===== src/rtl/prog_loader.sv =====
// prog_loader: boot/program sequencer.
// Takes a host byte stream (valid/ready), packs bytes little-endian into 32-bit words,
// writes them to instruction RAM and holds the CPU in reset while a session is running.
// Stream: SYNC_BYTE, LEN lo, LEN hi (word count N), 4*N data bytes [, checksum byte].
// Optional feature macro: PROG_LOADER_CHECKSUM_EN adds the trailing XOR checksum byte.
module prog_loader #(
    parameter int unsigned IADDR_W   = 12,
    parameter logic [7:0]  SYNC_BYTE = 8'hA5,
    parameter bit          BOOT_RUN  = 1'b0
) (
    input  logic               clk,
    input  logic               nRst,
    input  logic [7:0]         rx_data,
    input  logic               rx_valid,
    output logic               rx_ready,
    output logic [IADDR_W-1:0] imem_addr,
    output logic [31:0]        imem_data,
    output logic               imem_wr_en,
    output logic               cpu_nRst,
    output logic               load_busy,
    output logic               load_error
);

    typedef enum logic [2:0] {
        StSync,
        StLen0,
        StLen1,
        StData,
        StCheck,
        StRun,
        StError
    } state_e;

    localparam state_e ResetState = BOOT_RUN ? StRun : StSync;
`ifdef PROG_LOADER_CHECKSUM_EN
    localparam state_e DoneState = StCheck;
`else
    localparam state_e DoneState = StRun;
`endif
    // Largest legal word count; widened so 2**IADDR_W itself is representable.
    localparam logic [32:0] Capacity = 33'd1 << IADDR_W;

    state_e r_state;
    state_e w_state_d;

    logic               r_ready_en;
    logic [7:0]         r_len_lo;
    logic [15:0]        r_left;
    logic [IADDR_W-1:0] r_widx;
    logic [1:0]         r_bidx;
    logic [23:0]        r_word;
    logic               r_wr_en;
    logic [IADDR_W-1:0] r_addr;
    logic [31:0]        r_data;
    logic               r_cpu_nrst;
    logic               r_err;
`ifdef PROG_LOADER_CHECKSUM_EN
    logic [7:0]         r_csum;
`endif

    logic        w_acc;
    logic        w_is_sync;
    logic        w_sync_hit;
    logic [15:0] w_len;
    logic        w_len_over;
    logic        w_last_word;

    assign w_acc       = rx_valid && rx_ready;
    assign w_is_sync   = (rx_data == SYNC_BYTE);
    // SYNC_BYTE restarts only from idle-like states; inside a session it is plain data.
    assign w_sync_hit  = w_acc && w_is_sync &&
                         ((r_state == StSync) || (r_state == StRun) || (r_state == StError));
    assign w_len       = {rx_data, r_len_lo};
    assign w_len_over  = ({17'd0, w_len} > Capacity);
    assign w_last_word = (r_left == 16'd1);

    // State register.
    always_ff @(posedge clk or negedge nRst) begin
        if (!nRst) begin
            r_state <= ResetState;
        end else begin
            r_state <= w_state_d;
        end
    end

    // Next-state logic.
    always_comb begin
        w_state_d = r_state;
        case (r_state)
            StSync: begin
                if (w_sync_hit) w_state_d = StLen0;
            end
            StLen0: begin
                if (w_acc) w_state_d = StLen1;
            end
            StLen1: begin
                if (w_acc) begin
                    if (w_len_over)            w_state_d = StError;
                    else if (w_len == 16'd0)   w_state_d = DoneState;
                    else                       w_state_d = StData;
                end
            end
            StData: begin
                // Leave only once the strobe for the final word is out.
                if (r_wr_en && w_last_word) w_state_d = DoneState;
            end
            StCheck: begin
`ifdef PROG_LOADER_CHECKSUM_EN
                if (w_acc) w_state_d = (rx_data == r_csum) ? StRun : StError;
`else
                w_state_d = StRun;
`endif
            end
            StRun: begin
                if (w_sync_hit) w_state_d = StLen0;
            end
            StError: begin
                if (w_sync_hit) w_state_d = StLen0;
            end
            default: w_state_d = ResetState;
        endcase
    end

    // Output decode: ready is dropped for the single write-strobe cycle of each word.
    always_comb begin
        rx_ready  = r_ready_en && !r_wr_en;
        load_busy = (r_state == StLen0) || (r_state == StLen1) ||
                    (r_state == StData) || (r_state == StCheck);
    end

    // Length capture, byte packing and RAM write strobe.
    always_ff @(posedge clk or negedge nRst) begin
        if (!nRst) begin
            r_len_lo <= 8'd0;
            r_left   <= 16'd0;
            r_widx   <= '0;
            r_bidx   <= 2'd0;
            r_word   <= 24'd0;
            r_wr_en  <= 1'b0;
            r_addr   <= '0;
            r_data   <= 32'd0;
        end else begin
            r_wr_en <= 1'b0;
            if ((r_state == StLen0) && w_acc) begin
                r_len_lo <= rx_data;
            end
            if ((r_state == StLen1) && w_acc) begin
                r_left <= w_len;
                r_widx <= '0;
                r_bidx <= 2'd0;
            end
            if ((r_state == StData) && w_acc) begin
                r_bidx <= r_bidx + 2'd1;
                unique case (r_bidx)
                    2'd0: r_word[7:0]   <= rx_data;
                    2'd1: r_word[15:8]  <= rx_data;
                    2'd2: r_word[23:16] <= rx_data;
                    2'd3: begin
                        r_wr_en <= 1'b1;
                        r_addr  <= r_widx;
                        r_data  <= {rx_data, r_word};
                    end
                endcase
            end
            if ((r_state == StData) && r_wr_en) begin
                r_widx <= r_widx + 1'b1;
                r_left <= r_left - 16'd1;
            end
        end
    end

`ifdef PROG_LOADER_CHECKSUM_EN
    // Running XOR of all data bytes of the current session.
    always_ff @(posedge clk or negedge nRst) begin
        if (!nRst) begin
            r_csum <= 8'd0;
        end else if (w_sync_hit) begin
            r_csum <= 8'd0;
        end else if ((r_state == StData) && w_acc) begin
            r_csum <= r_csum ^ rx_data;
        end
    end
`endif

    // Handshake enable, registered CPU reset and sticky error flag.
    always_ff @(posedge clk or negedge nRst) begin
        if (!nRst) begin
            r_ready_en <= 1'b0;
            r_cpu_nrst <= BOOT_RUN;
            r_err      <= 1'b0;
        end else begin
            r_ready_en <= 1'b1;
            // Release one cycle after entering RUN; drop as soon as a new session starts.
            r_cpu_nrst <= (r_state == StRun) && (w_state_d == StRun);
            if ((w_state_d == StError) && (r_state != StError)) begin
                r_err <= 1'b1;
            end else if (w_sync_hit) begin
                r_err <= 1'b0;
            end
        end
    end

    assign imem_addr  = r_addr;
    assign imem_data  = r_data;
    assign imem_wr_en = r_wr_en;
    assign cpu_nRst   = r_cpu_nrst;
    assign load_error = r_err;

endmodule

===== config.mk =====
export PLATFORM = ihp-sg13g2
export DESIGN_NAME = prog_loader
export DESIGN_NICKNAME = d
export VERILOG_FILES = /design/src/rtl/prog_loader.sv
export SDC_FILE = /design/constraint.sdc
export NUM_CORES = 1
export LEC_CHECK = 0
export ABC_CLOCK_PERIOD_IN_PS = 3500
export BUFFER_PORTS_ARGS = -buffer_cell sg13g2_buf_4
export CAP_MARGIN = 10
export CORE_MARGIN = 25
export CORE_UTILIZATION = 34
export CTS_BUF_LIST = sg13g2_buf_4 sg13g2_buf_8 sg13g2_buf_16
export CTS_CLUSTER_SIZE = 5
export DETAILED_ROUTE_END_ITERATION = 7
export GPL_TIMING_DRIVEN = 1
export PLACE_DENSITY = 0.53
export SYNTH_ARGS = -nofsm -noshare
export SYNTH_HDL_FRONTEND = slang
export SYNTH_SLANG_ARGS = --single-unit
export TNS_END_PERCENT = 10

===== constraint.sdc =====
create_clock -name clk -period 3.5 [get_ports clk]
set_input_delay 0.875 -clock clk [delete_from_list [all_inputs] [get_ports clk]]
set_output_delay 0.875 -clock clk [all_outputs]
set_load 0.005 [all_outputs]

After elaboration in Yosys (flattened, before gate mapping)
Index checks and enable logic that the tools add are counted.
Widths: inputs -> output; s select.
- add/sub/neg operators: 3
- magnitude comparators: 1
- equal/unequal tests: 14
- mux-type cells: 17
- reductions and logical operators: 28
- operators by type and width (cell ; number):
    $mux 16 ; 2
    $mux 12 ; 2
    $mux 3 ; 6
    $eq 16x1->1 const B ; 1
    $gt 16x13->1 const B ; 1
    $logic_not 16->1 ; 1
    $sub 16x1->16 const B ; 1
    $eq 3x3->1 const B ; 5
    $pmux 3 s5 ; 1
    $add 12x1->12 const B ; 1
    $logic_and 1x1->1 ; 11
    $eq 8x8->1 const B ; 1
    $reduce_and 2->1 ; 4
    $eq 3x2->1 const B ; 2
    $reduce_bool 2->1 ; 3
    $logic_or 1x1->1 ; 5
    $eq 2x2->1 const B ; 2
    $mux 1 ; 4
    $mux 2 ; 2
    $eq 3x1->1 const B ; 1
    $logic_not 3->1 ; 1
    $ne 3x3->1 const B ; 1
    $reduce_or 3->1 ; 1
    $add 2x1->2 const B ; 1
    3 further kinds ; 3
- flip-flop bits (word level): 113
- bits of input ports: 11
- output and inout bits: 49
- word-level logic and storage cells: 77

Logic depth before layout (Yosys ltp)
Gate-level depths: netlist of run 1.
- word-level depth: 10
- gate-level depth with buffers: 9
- gate-level depth less buffers: 5

Worst setup path after synthesis of run 1
OpenSTA, ideal clock, no wires.
- path kind: in2reg
- start: in rx_valid
- end: reg r_word[15]
- setup time: 0.122 ns
- arrival time: 1.623 ns
- data required time: 3.378 ns
- path slack: 1.755 ns
- stages on the path: 6
- buffers on the path: 2
- cells stage by stage: nand3b_1 buf_4 nor4_2 nor2b_1 buf_4 mux2_1
- cells in the longest elaborated chain, start to end: 3
- RTL lines (element ; RTL line ; RTL):
    from (decl) ; 14 ; input logic rx_valid,
    $logic_and 1x1->1 ; 68 ; assign w_acc = rx_valid && rx_ready;
    $logic_and 1x1->1 ; 152 ; if ((r_state == StData) && w_acc) begin
    $reduce_and 2->1 (no source line) ; - ;
    to (signal assigned) ; 156 ; 2'd1: r_word[15:8] <= rx_data;
    to (decl) ; 51 ; logic [23:0] r_word;
No other way between the ends.
A chain may end at the register's enable or synchronous reset.

Worst setup path in the final report of run 1
- start: in rx_valid
- end: reg r_word[3]
The elaborated chain is that of the path after synthesis.

==> impl_metrics.toml, run 1 <==
[global_routing]
grt_overflow = 0
track_usage = 0.0493
antenna_found_initial = 0
grt_pass1_wl_microns = 26700
grt_pass1_vias = 3762
grt_max_degree = 17

[pwr]
p_leak_nw = 1110
vdd_drop_max_uv = 2570
power_mw = 4.80
powerDensity_nw_per_um2 = 411

[critical_path]
crit_fanout = 8
worst_ep_arrival_time_ns = 2.30
start_kind = "primary input"
r2r_setup_slack_ns = 1.73
cp-end-kind = "register"
critPathSlowestCell = "nor3_1"
slowest_delay_ns = 0.54
setup.worst_path.start = "rx_valid"
path_buf_inv = 1
worstPathCellList = "buf_4, nand3b_1, nor2_2, nand2_1, nor3_1, mux2_1"
critPathTopFamily = "simple AND/OR/NAND/NOR gates"
critical_path_class = "in2reg"
r2r-start = "imem_wr_en"
required_ns = 3.75

[cells_and_area]
n_antenna_cell = 0
final_util = 0.418
area_delta_synth_final_pct = 21.0
nNetsFinal = 563
fin_cells = 565
drive_gt1_frac = 0.219
fin_area_sq_um = 11700

[flow_run]
drv_cap = 0

[sta]
rsz0062_at_grt = "false"
fmax_mhz = 487
slew_violations = 0
min_period_over_period = 0.587
hold_viol = 0
tightest_slew_ns = 0.679
skew_ns = 0.0258
slew_headroom = 0.729
setup_viol = 0
drv_fanout = 1
timing.final.crit_period_ns = 2.05
setup_tns_ns = 0

[min_path]
hp-start = "r_word[18]"
hold_path.class = "reg2reg"

[clock_network]
cts_resized = 0
htree_levels = 5
ctsLongestPathBuffers = 3
cts_tree = "done"
cts_root_buf = "buf_8"
cts_setup_buffers = 0
clock_sinks = 113
cts_inserted_buffers = 49
postCtsHoldBufs = 0
path_clk_slew_ns = 0.02
clkLatencyLatePin_ns = 0.38

[synth]
ys_ff_latch = 113
syn_area_per_cell_sq_um = 21.9
yosys.area.top_type_share = 0.573
ys_seq_area_frac = 0.573
yosys_warnings = 1
synth_nets = 451
synth.distinct_cells = 39
syn_area_sq_um = 9650
synth_top_area_cell = "dfrbpq_1"
syn_inst = 440
synth_area_leaders = "dfrbpq_1 57%, mux2_1 14%, buf_8 2.9%, o21ai_1 2.7%, nand2_1 2.0%"

[placed_design]
dp_cells = 501
portBuffers = 59
place.gp.congestion = 0.524
placed_cell_area_sq_um = 10100
dp_hpwl_microns = 12700

[route]
route.vias.total = 3527
wl_microns = 17200
post-route-drc-count = 0
post_drt_wl_per_cell_microns = 30.5
first_pass_iters = 4
ant_nets = 0
first_iter_violations = 156
viasPerCell = 6.24

[die]
die_y_microns = 219
dieArea_sq_um = 47700
rows = 44
ios = 60
die_w_microns = 219
coreArea_sq_um = 27900
initial_utilization = 0.346
tap_cells = 0

[outcome]
violations = "fanout limit"
status = "finished with violations"
[report_power, final]
part	total, mW	switching (mW)	internal [mW]
registers	2.43	0.188	2.24
logic	0.499	0.222	0.276
clock network	1.88	0.514	1.36
[worst min-delay path: stages (launching register included)]
cell and delay (ns):
dfrbpq_1 0.17, nand2_1 0.04, o21ai_1 0.04
[cell families (layout without fill, tap and decap cells)]
family          Yosys count  count (layout)  share of synthesized area
compound gates           59              59                     0.0618
buf+inv                  54             179                     0.0821
flops                   113             113                      0.573
xor+xnor                  5               5                    0.00752
simple gates            135             135                      0.137
mux                      73              73                      0.137
other cells               1               1                   0.000752
[layout by cell type (no fill, tap or decap), types with 2 or more instances in the layout]
master and count:
a21o_1 7, a21oi_1 13, a221oi_1 5, a22oi_1 5, and2_1 7, and3_1 2
buf_1 39, buf_16 16, buf_4 59, buf_8 33, dfrbpq_1 113, inv_1 30
mux2_1 73, nand2_1 26, nand2_2 2, nand2b_1 6, nand3_1 9, nand3b_1 4
nand4_1 11, nor2_1 25, nor2_2 3, nor2b_1 5, nor3_1 10, nor4_1 6
nor4_2 5, o21ai_1 29, or3_1 3, or4_1 5, xnor2_1 2, xor2_1 3
[state kept, by name, indices dropped and copies added, names as in the netlist]
signal and flops:
load_error 1, r_widx 12, r_bidx 2, imem_addr 12, r_word 24, cpu_nRst 1, imem_wr_en 1, r_state 3
imem_data 32, r_ready_en 1, r_len_lo 8, r_left 16
[path summary, 6_finish.rpt]
check | end | cells past startpoint
min reg2reg | r_word[18] | 2
max | r_word[3] | 6
min | r_word[18] | 2
max reg2reg | r_word[3] | 5
max in group asynchronous | imem_data[30] | 5
min in group asynchronous | imem_addr[10] | 1
[cell usage after synthesis]
library cell,count
a21oi_1,13
nor3_1,10
nor2_1,25
buf_1,2
nor3_2,1
buf_8,12
or2_1,1
buf_16,4
inv_1,15
a22oi_1,5
nand2b_2,1
nand3_1,9
and4_1,1
and2_1,7
o21ai_1,29
or4_2,1
or3_1,3
nand3b_1,4
buf_4,8
xnor2_1,2
nor2b_2,1
tiehi,1
dfrbpq_1,113
nor2_2,3
mux2_1,73
buf_2,12
and3_1,2
nand2_1,26
a21o_1,7
nor2b_1,5
nor4_2,5
nand4_1,11
nor4_1,6
nand2b_1,6
nand2_2,2
or4_1,5
a221oi_1,5
xor2_1,3
inv_2,1
[routing by layer]
metal / global-route usage / vias to the layer above / wire (microns) / part of all wire
Metal1: - / 1867 / - / -
Metal2: 0.116 / 1619 / 8750 / 0.51
Metal3: 0.0848 / 41 / 8340 / 0.48
Metal4: 0 / 0 / 132 / 0.0077
Metal5: 0 / - / 0 / 0
[metrics by stage]
step                hold WS, ns  setup slack (ns)
floorplan                 0.262              1.76
global placement          0.275              1.06
detailed placement        0.283              1.04
CTS                       0.289              1.42
global route              0.286              1.33
finish                    0.287              1.45
[final cells by class]
class | count | area [sq um]
tie | 1 | 7.26
clock buffer | 49 | 1500
inverter | 16 | 88.9
sequential | 113 | 5540
timing repair buffer | 99 | 1150
multi-input combinational | 272 | 3320
clock inverter | 15 | 81.6
fill | 1651 | 16300
Power figures use the tool's default switching activity.
==> run 2, diff against run 1 <==
--- a/config.mk
+++ b/config.mk
@@ -5,7 +5,7 @@
 export SDC_FILE = /design/constraint.sdc
 export NUM_CORES = 1
 export LEC_CHECK = 0
-export ABC_CLOCK_PERIOD_IN_PS = 3500
+export ABC_CLOCK_PERIOD_IN_PS = 1750
 export BUFFER_PORTS_ARGS = -buffer_cell sg13g2_buf_4
 export CAP_MARGIN = 10
 export CORE_MARGIN = 25
@@ -14,7 +14,7 @@
 export CTS_CLUSTER_SIZE = 5
 export DETAILED_ROUTE_END_ITERATION = 7
 export GPL_TIMING_DRIVEN = 1
-export PLACE_DENSITY = 0.53
+export PLACE_DENSITY = 0.55
 export SYNTH_ARGS = -nofsm -noshare
 export SYNTH_HDL_FRONTEND = slang
 export SYNTH_SLANG_ARGS = --single-unit
==> constraint.sdc (replaced) <==
create_clock -name clk -period 1.75 [get_ports clk]
set_input_delay 0.4375 -clock clk [delete_from_list [all_inputs] [get_ports clk]]
set_output_delay 0.4375 -clock clk [all_outputs]
set_load 0.005 [all_outputs]
==> run 2 against run 1 <==
Compared with the run above: the flow still finishes with violations (fanout limit); design area rose by 1.3%; sequential share of layout area is 0.59 points lower; core utilization grew 0.53 points; clock skew decreased by 0.016 ns; hold slack improved by 0.0017 ns; final cell count rose by 2.1%; die area unchanged; first-iteration DRC count shrank 9.0%; combinational power up 100%; clock power increased by 100%; global-route usage is 0.23 points higher; via count increased by 2.2%; largest power group unchanged; highest routed layer unchanged.
==> impl_metrics.toml, run 2 (synthesized netlist as in run 1, its figures left out) <==
[clock_network]
cts_setup_buffers = 0
postCtsHoldBufs = 0
ctsLongestPathBuffers = 3
cts_inserted_buffers = 49
cts_tree = "done"
path_clk_slew_ns = 0.02
htree_levels = 5
clock_sinks = 113
cts_root_buf = "buf_8"
cts_resized = 0
clkLatencyLatePin_ns = 0.36

[global_routing]
grt_max_degree = 17
grt_pass1_wl_microns = 28000
grt_pass1_vias = 3916
antenna_found_initial = 0
track_usage = 0.0516
grt_overflow = 0

[cells_and_area]
nNetsFinal = 575
mostFrequentLayoutCells = "113 x dfrbpq_1, 73 x mux2_1, 62 x buf_4"
drive_gt1_frac = 0.229
fin_cells = 577
n_antenna_cell = 0
largest_reg_flops = 32
area_delta_synth_final_pct = 22.6
nFillCells = 1658
final_util = 0.423
mostFrequentLayoutCell = "dfrbpq_1"
fin_area_sq_um = 11800

[sta]
setup_tns_ns = 0
setup_viol = 0
min_period_over_period = 0.825
skew_ns = 0.0102
drv_fanout = 1
slew_headroom = 0.855
slew_violations = 0
tightest_slew_ns = 0.365
hold-worst-slack_ns = 0.289
final.setup.worst_slack_ns = 0.306
timing.final.crit_period_ns = 1.44
rsz0062_at_grt = "false"
fmax_mhz = 693
hold_viol = 0

[route]
post_drt_wl_per_cell_microns = 31.3
first_pass_iters = 4
first_iter_violations = 142
ant_nets = 0
route.vias.total = 3606
post-route-drc-count = 0
viasPerCell = 6.25
wl_microns = 18100

[placed_design]
dp_hpwl_microns = 13200
place.gp.congestion = 0.525
pre_cts_ws_ns = 0.127
portBuffers = 59
dp_cells = 513
placed_cell_area_sq_um = 10200

[pwr]
power_mw = 9.65
powerDensity_nw_per_um2 = 815
p_leak_nw = 1100
vdd_drop_max_uv = 13000

[critical_path]
r2r_end = "r_widx[6]"
cp-end-kind = "primary output"
start_kind = "register"
required_ns = 1.31
crit_fanout = 8
critical_path_class = "reg2out"
worst_ep_arrival_time_ns = 1.01
r2r_setup_slack_ns = 0.34
r2r-start = "r_state[0]"
r2r_cells = 6

[die]
rows = 44
die_y_microns = 219
die_w_microns = 219
ios = 60
initial_utilization = 0.346
dieArea_sq_um = 47700
coreArea_sq_um = 27900
tap_cells = 0

[outcome]
violations = "fanout limit"
status = "finished with violations"

[flow_run]
drv_cap = 0

[min_path]
hold_path.class = "reg2reg"
worstHoldEndpoint = "r_word[22]"
hold-path-cell-count = 2
hp-start = "r_word[22]"
## run 2: cell count changes in the layout (fill, tap and decap cells not counted)
cell / before / now
buf_1: 39 / 43
buf_4: 59 / 62
buf_8: 33 / 35
buf_2: 1 / 4
## run 2: worst max-delay path by stage
stage               start  depth (start not counted)  slack [ns]       endpoint
2_1_floorplan    rx_valid                          6        0.44     r_word[15]
3_3_place_gp     rx_valid                          7        0.16   imem_data[9]
3_5_place_dp     rx_valid                          7        0.13  imem_data[24]
4_1_cts        r_state[2]                          3        0.28      load_busy
5_1_grt        r_state[0]                          6        0.21      r_widx[6]
6_report       r_state[2]                          3        0.31      load_busy
## run 2: cell type report
cell class | instances | area (sq um) | area share
Timing Repair Buffer | 111 | 1300 | 0.109
Tie cell | 1 | 7.26 | 0.000613
Inverter | 16 | 88.9 | 0.00751
Clock inverter | 15 | 81.6 | 0.00690
Sequential cell | 113 | 5540 | 0.468
Clock buffer | 49 | 1500 | 0.127
Multi-Input combinational cell | 272 | 3320 | 0.280
## run 2: report_power, final
group,internal (mW),switching (mW)
logic,0.558,0.455
clock network,2.73,1.05
registers,4.48,0.383
## run 2: worst max-delay path: stages, from the launching register on
cell and delay [ns]:
dfrbpq_1 0.22, buf_1 0.18, xnor2_1 0.13, buf_4 0.11
## run 2: routing by layer
| layer | wire length (microns) | global-route usage | share of wire |
|---|---|---|---|
| Metal5 | 0 | 0 | 0 |
| Metal4 | 105 | 0 | 0.0058 |
| Metal3 | 9010 | 0.0934 | 0.50 |
| Metal2 | 8960 | 0.115 | 0.50 |
==> run 3, diff against run 2 <==
--- a/config.mk
+++ b/config.mk
@@ -5,7 +5,8 @@
 export SDC_FILE = /design/constraint.sdc
 export NUM_CORES = 1
 export LEC_CHECK = 0
-export ABC_CLOCK_PERIOD_IN_PS = 1750
+export ABC_AREA = 1
+export ABC_CLOCK_PERIOD_IN_PS = 1200
 export BUFFER_PORTS_ARGS = -buffer_cell sg13g2_buf_4
 export CAP_MARGIN = 10
 export CORE_MARGIN = 25
==> constraint.sdc (replaced) <==
create_clock -name clk -period 1.2 [get_ports clk]
set_input_delay 0.3 -clock clk [delete_from_list [all_inputs] [get_ports clk]]
set_output_delay 0.3 -clock clk [all_outputs]
set_load 0.005 [all_outputs]
==> run 3 against run 2 <==
Compared with the run above: the flow finishes with violations (fanout limit, setup timing); clock-buffer cell count is the same; core utilization grew 6.3 points; critical path depth increased by 1; highest routed layer is now Metal5; clock skew rose by 0.00070 ns; non-clock buffer count up 78.
==> impl_metrics.toml, run 3 <==
[cells_and_area]
fin_cells = 748
n_antenna_cell = 0
nFillCells = 1544
final_util = 0.486
mostFrequentLayoutCells = "107 x dfrbpq_1, 80 x nand2_1, 73 x buf_1"
nNetsFinal = 746
largest_reg_flops = 32
area_delta_synth_final_pct = 40.1
fin_area_sq_um = 13000
drive_gt1_frac = 0.306
mostFrequentLayoutCell = "dfrbpq_1"

[min_path]
hp-start = "rx_data[1]"
hold_path.class = "in2reg"

[sta]
hold_viol = 0
slew_violations = 0
fmax_mhz = 768
hold-worst-slack_ns = 0.146
min_period_over_period = 1.08
setup_tns_ns = -0.789
tightest_slew_ns = 0.220
slew_headroom = 0.912
rsz0062_at_grt = "true"
drv_fanout = 1
timing.final.crit_period_ns = 1.30
final.setup.worst_slack_ns = -0.102
setup_viol = 32
skew_ns = 0.0109

[die]
die_y_microns = 215
coreArea_sq_um = 26700
ios = 60
rows = 43
dieArea_sq_um = 46200
tap_cells = 0
initial_utilization = 0.347
die_w_microns = 215

[route]
wl_metal3_microns = 8240
wl_metal2_microns = 10700
first_pass_iters = 4
highest_layer = "Metal5"
first_iter_violations = 190
viasPerCell = 5.80
route.vias.total = 4339
wl_microns = 19700
post-route-drc-count = 0
ant_nets = 0
dr_wl_metal4_microns = 756
post_drt_wl_per_cell_microns = 26.4

[placed_design]
portBuffers = 59
dp_hpwl_microns = 14600
place.gp.congestion = 0.516
placed_cell_area_sq_um = 10900
dp_cells = 666
pre_cts_ws_ns = -0.0805

[critical_path]
cp-end-kind = "primary output"
worstPathCellList = "buf_1, nor3_2, nand3b_1, buf_4"
setup.worst_path.start = "r_state[0]"
critPathSlowestCell = "dfrbpq_2"
start_kind = "register"
crit_fanout = 5
critical_path.endpoint = "load_busy"
r2r_cells = 10
cp.depth = 4
path_buf_inv = 2
critPathTopFamily = "buffers and inverters"
slowest_delay_ns = 0.20
required_ns = 0.90
worst_ep_arrival_time_ns = 1.00
r2r-start = "r_state[1]"
critical_path_class = "reg2out"
r2r_end = "r_left[6]"
r2r_setup_slack_ns = -0.03

[synth]
ys_seq_area_frac = 0.598
yosysMostFrequentCell = "dfrbpq_1"
synth_nets = 528
syn_area_sq_um = 9260
synth_area_leaders = "dfrbpq_1 60%, nand2_1 6.5%, o21ai_1 5.9%, mux2_1 4.7%, nor2_1 3.6%"
synth_top_area_cell = "dfrbpq_1"
synth.distinct_cells = 31
ys_ff_latch = 113
ys.flop_type = "dfrbpq_1"
syn_inst = 517
yosys.area.top_type_share = 0.598
yosys_warnings = 1
synth_commonest_cells = "113 x dfrbpq_1, 83 x nand2_1, 60 x o21ai_1"
syn_area_per_cell_sq_um = 17.9

[outcome]
status = "finished with violations"
violations = "fanout limit, setup timing"

[pwr]
power_mw = 14.5
vdd_drop_max_uv = 19600
p_leak_nw = 961
powerDensity_nw_per_um2 = 1120

[clock_network]
path_clk_slew_ns = 0.02
htree_levels = 5
clock_sinks = 113
cts_inserted_buffers = 49
cts_tree = "done"
ctsLongestPathBuffers = 3
clkLatencyLatePin_ns = 0.37
cts_root_buf = "buf_8"
postCtsHoldBufs = 0

[global_routing]
grt_max_degree = 17
track_usage = 0.0577
grt_overflow = 0
antenna_found_initial = 0
grt_pass1_wl_microns = 30000
grt_pass1_vias = 4448

[flow_run]
drv_cap = 0
==> run 3: kinds of logic after synthesis <==
kind of cell              synth area share
muxes                               0.0470
xor gates and xnor gates           0.00157
AOI/OAI and AO/OA                   0.0993
DFF                                  0.598
and+or+nand+nor                      0.188
buffers and inverters               0.0660
other                             0.000784
==> run 3: worst min-delay path by stage <==
stage,endpoint,cells past startpoint
after floorplan,r_word[0],2
after global placement,r_widx[11],2
after detailed placement,r_widx[11],2
after CTS,r_left[9],3
after global routing,r_left[9],3
final,r_left[9],3
==> run 3: layout make-up <==
cell class	count	area [sq um]	share of cell area
inverter	52	312	0.0240
clock inverter	15	81.6	0.00629
clock buffer	49	1500	0.116
multi-input combinational	329	3250	0.250
sequential	113	5550	0.427
timing repair buffer	189	2280	0.176
tie	1	7.26	0.000559
==> run 3: layer usage <==
metal | up-vias | global-route usage
Metal1 | 2258 | -
Metal2 | 1983 | 0.145
Metal3 | 96 | 0.0898
Metal4 | 2 | 0.00240
Metal5 | - | 0
==> run 3: timing repair <==
action,in CTS,in global routing
resized for setup,19,51
pin swaps,6,20
setup buffers,7,14
setup endpoints to repair,4,108
==> run 3: power by group <==
part / switching [mW] / internal (mW)
clock: 1.53 / 3.98
combinational: 1.02 / 0.930
sequential: 0.474 / 6.60
==> run 3: tightest hold or removal path, delay by kind of cell <==
kind | cells | cell delay [ns]
simple gates | 2 | 0.10
buf+inv | 1 | 0.06
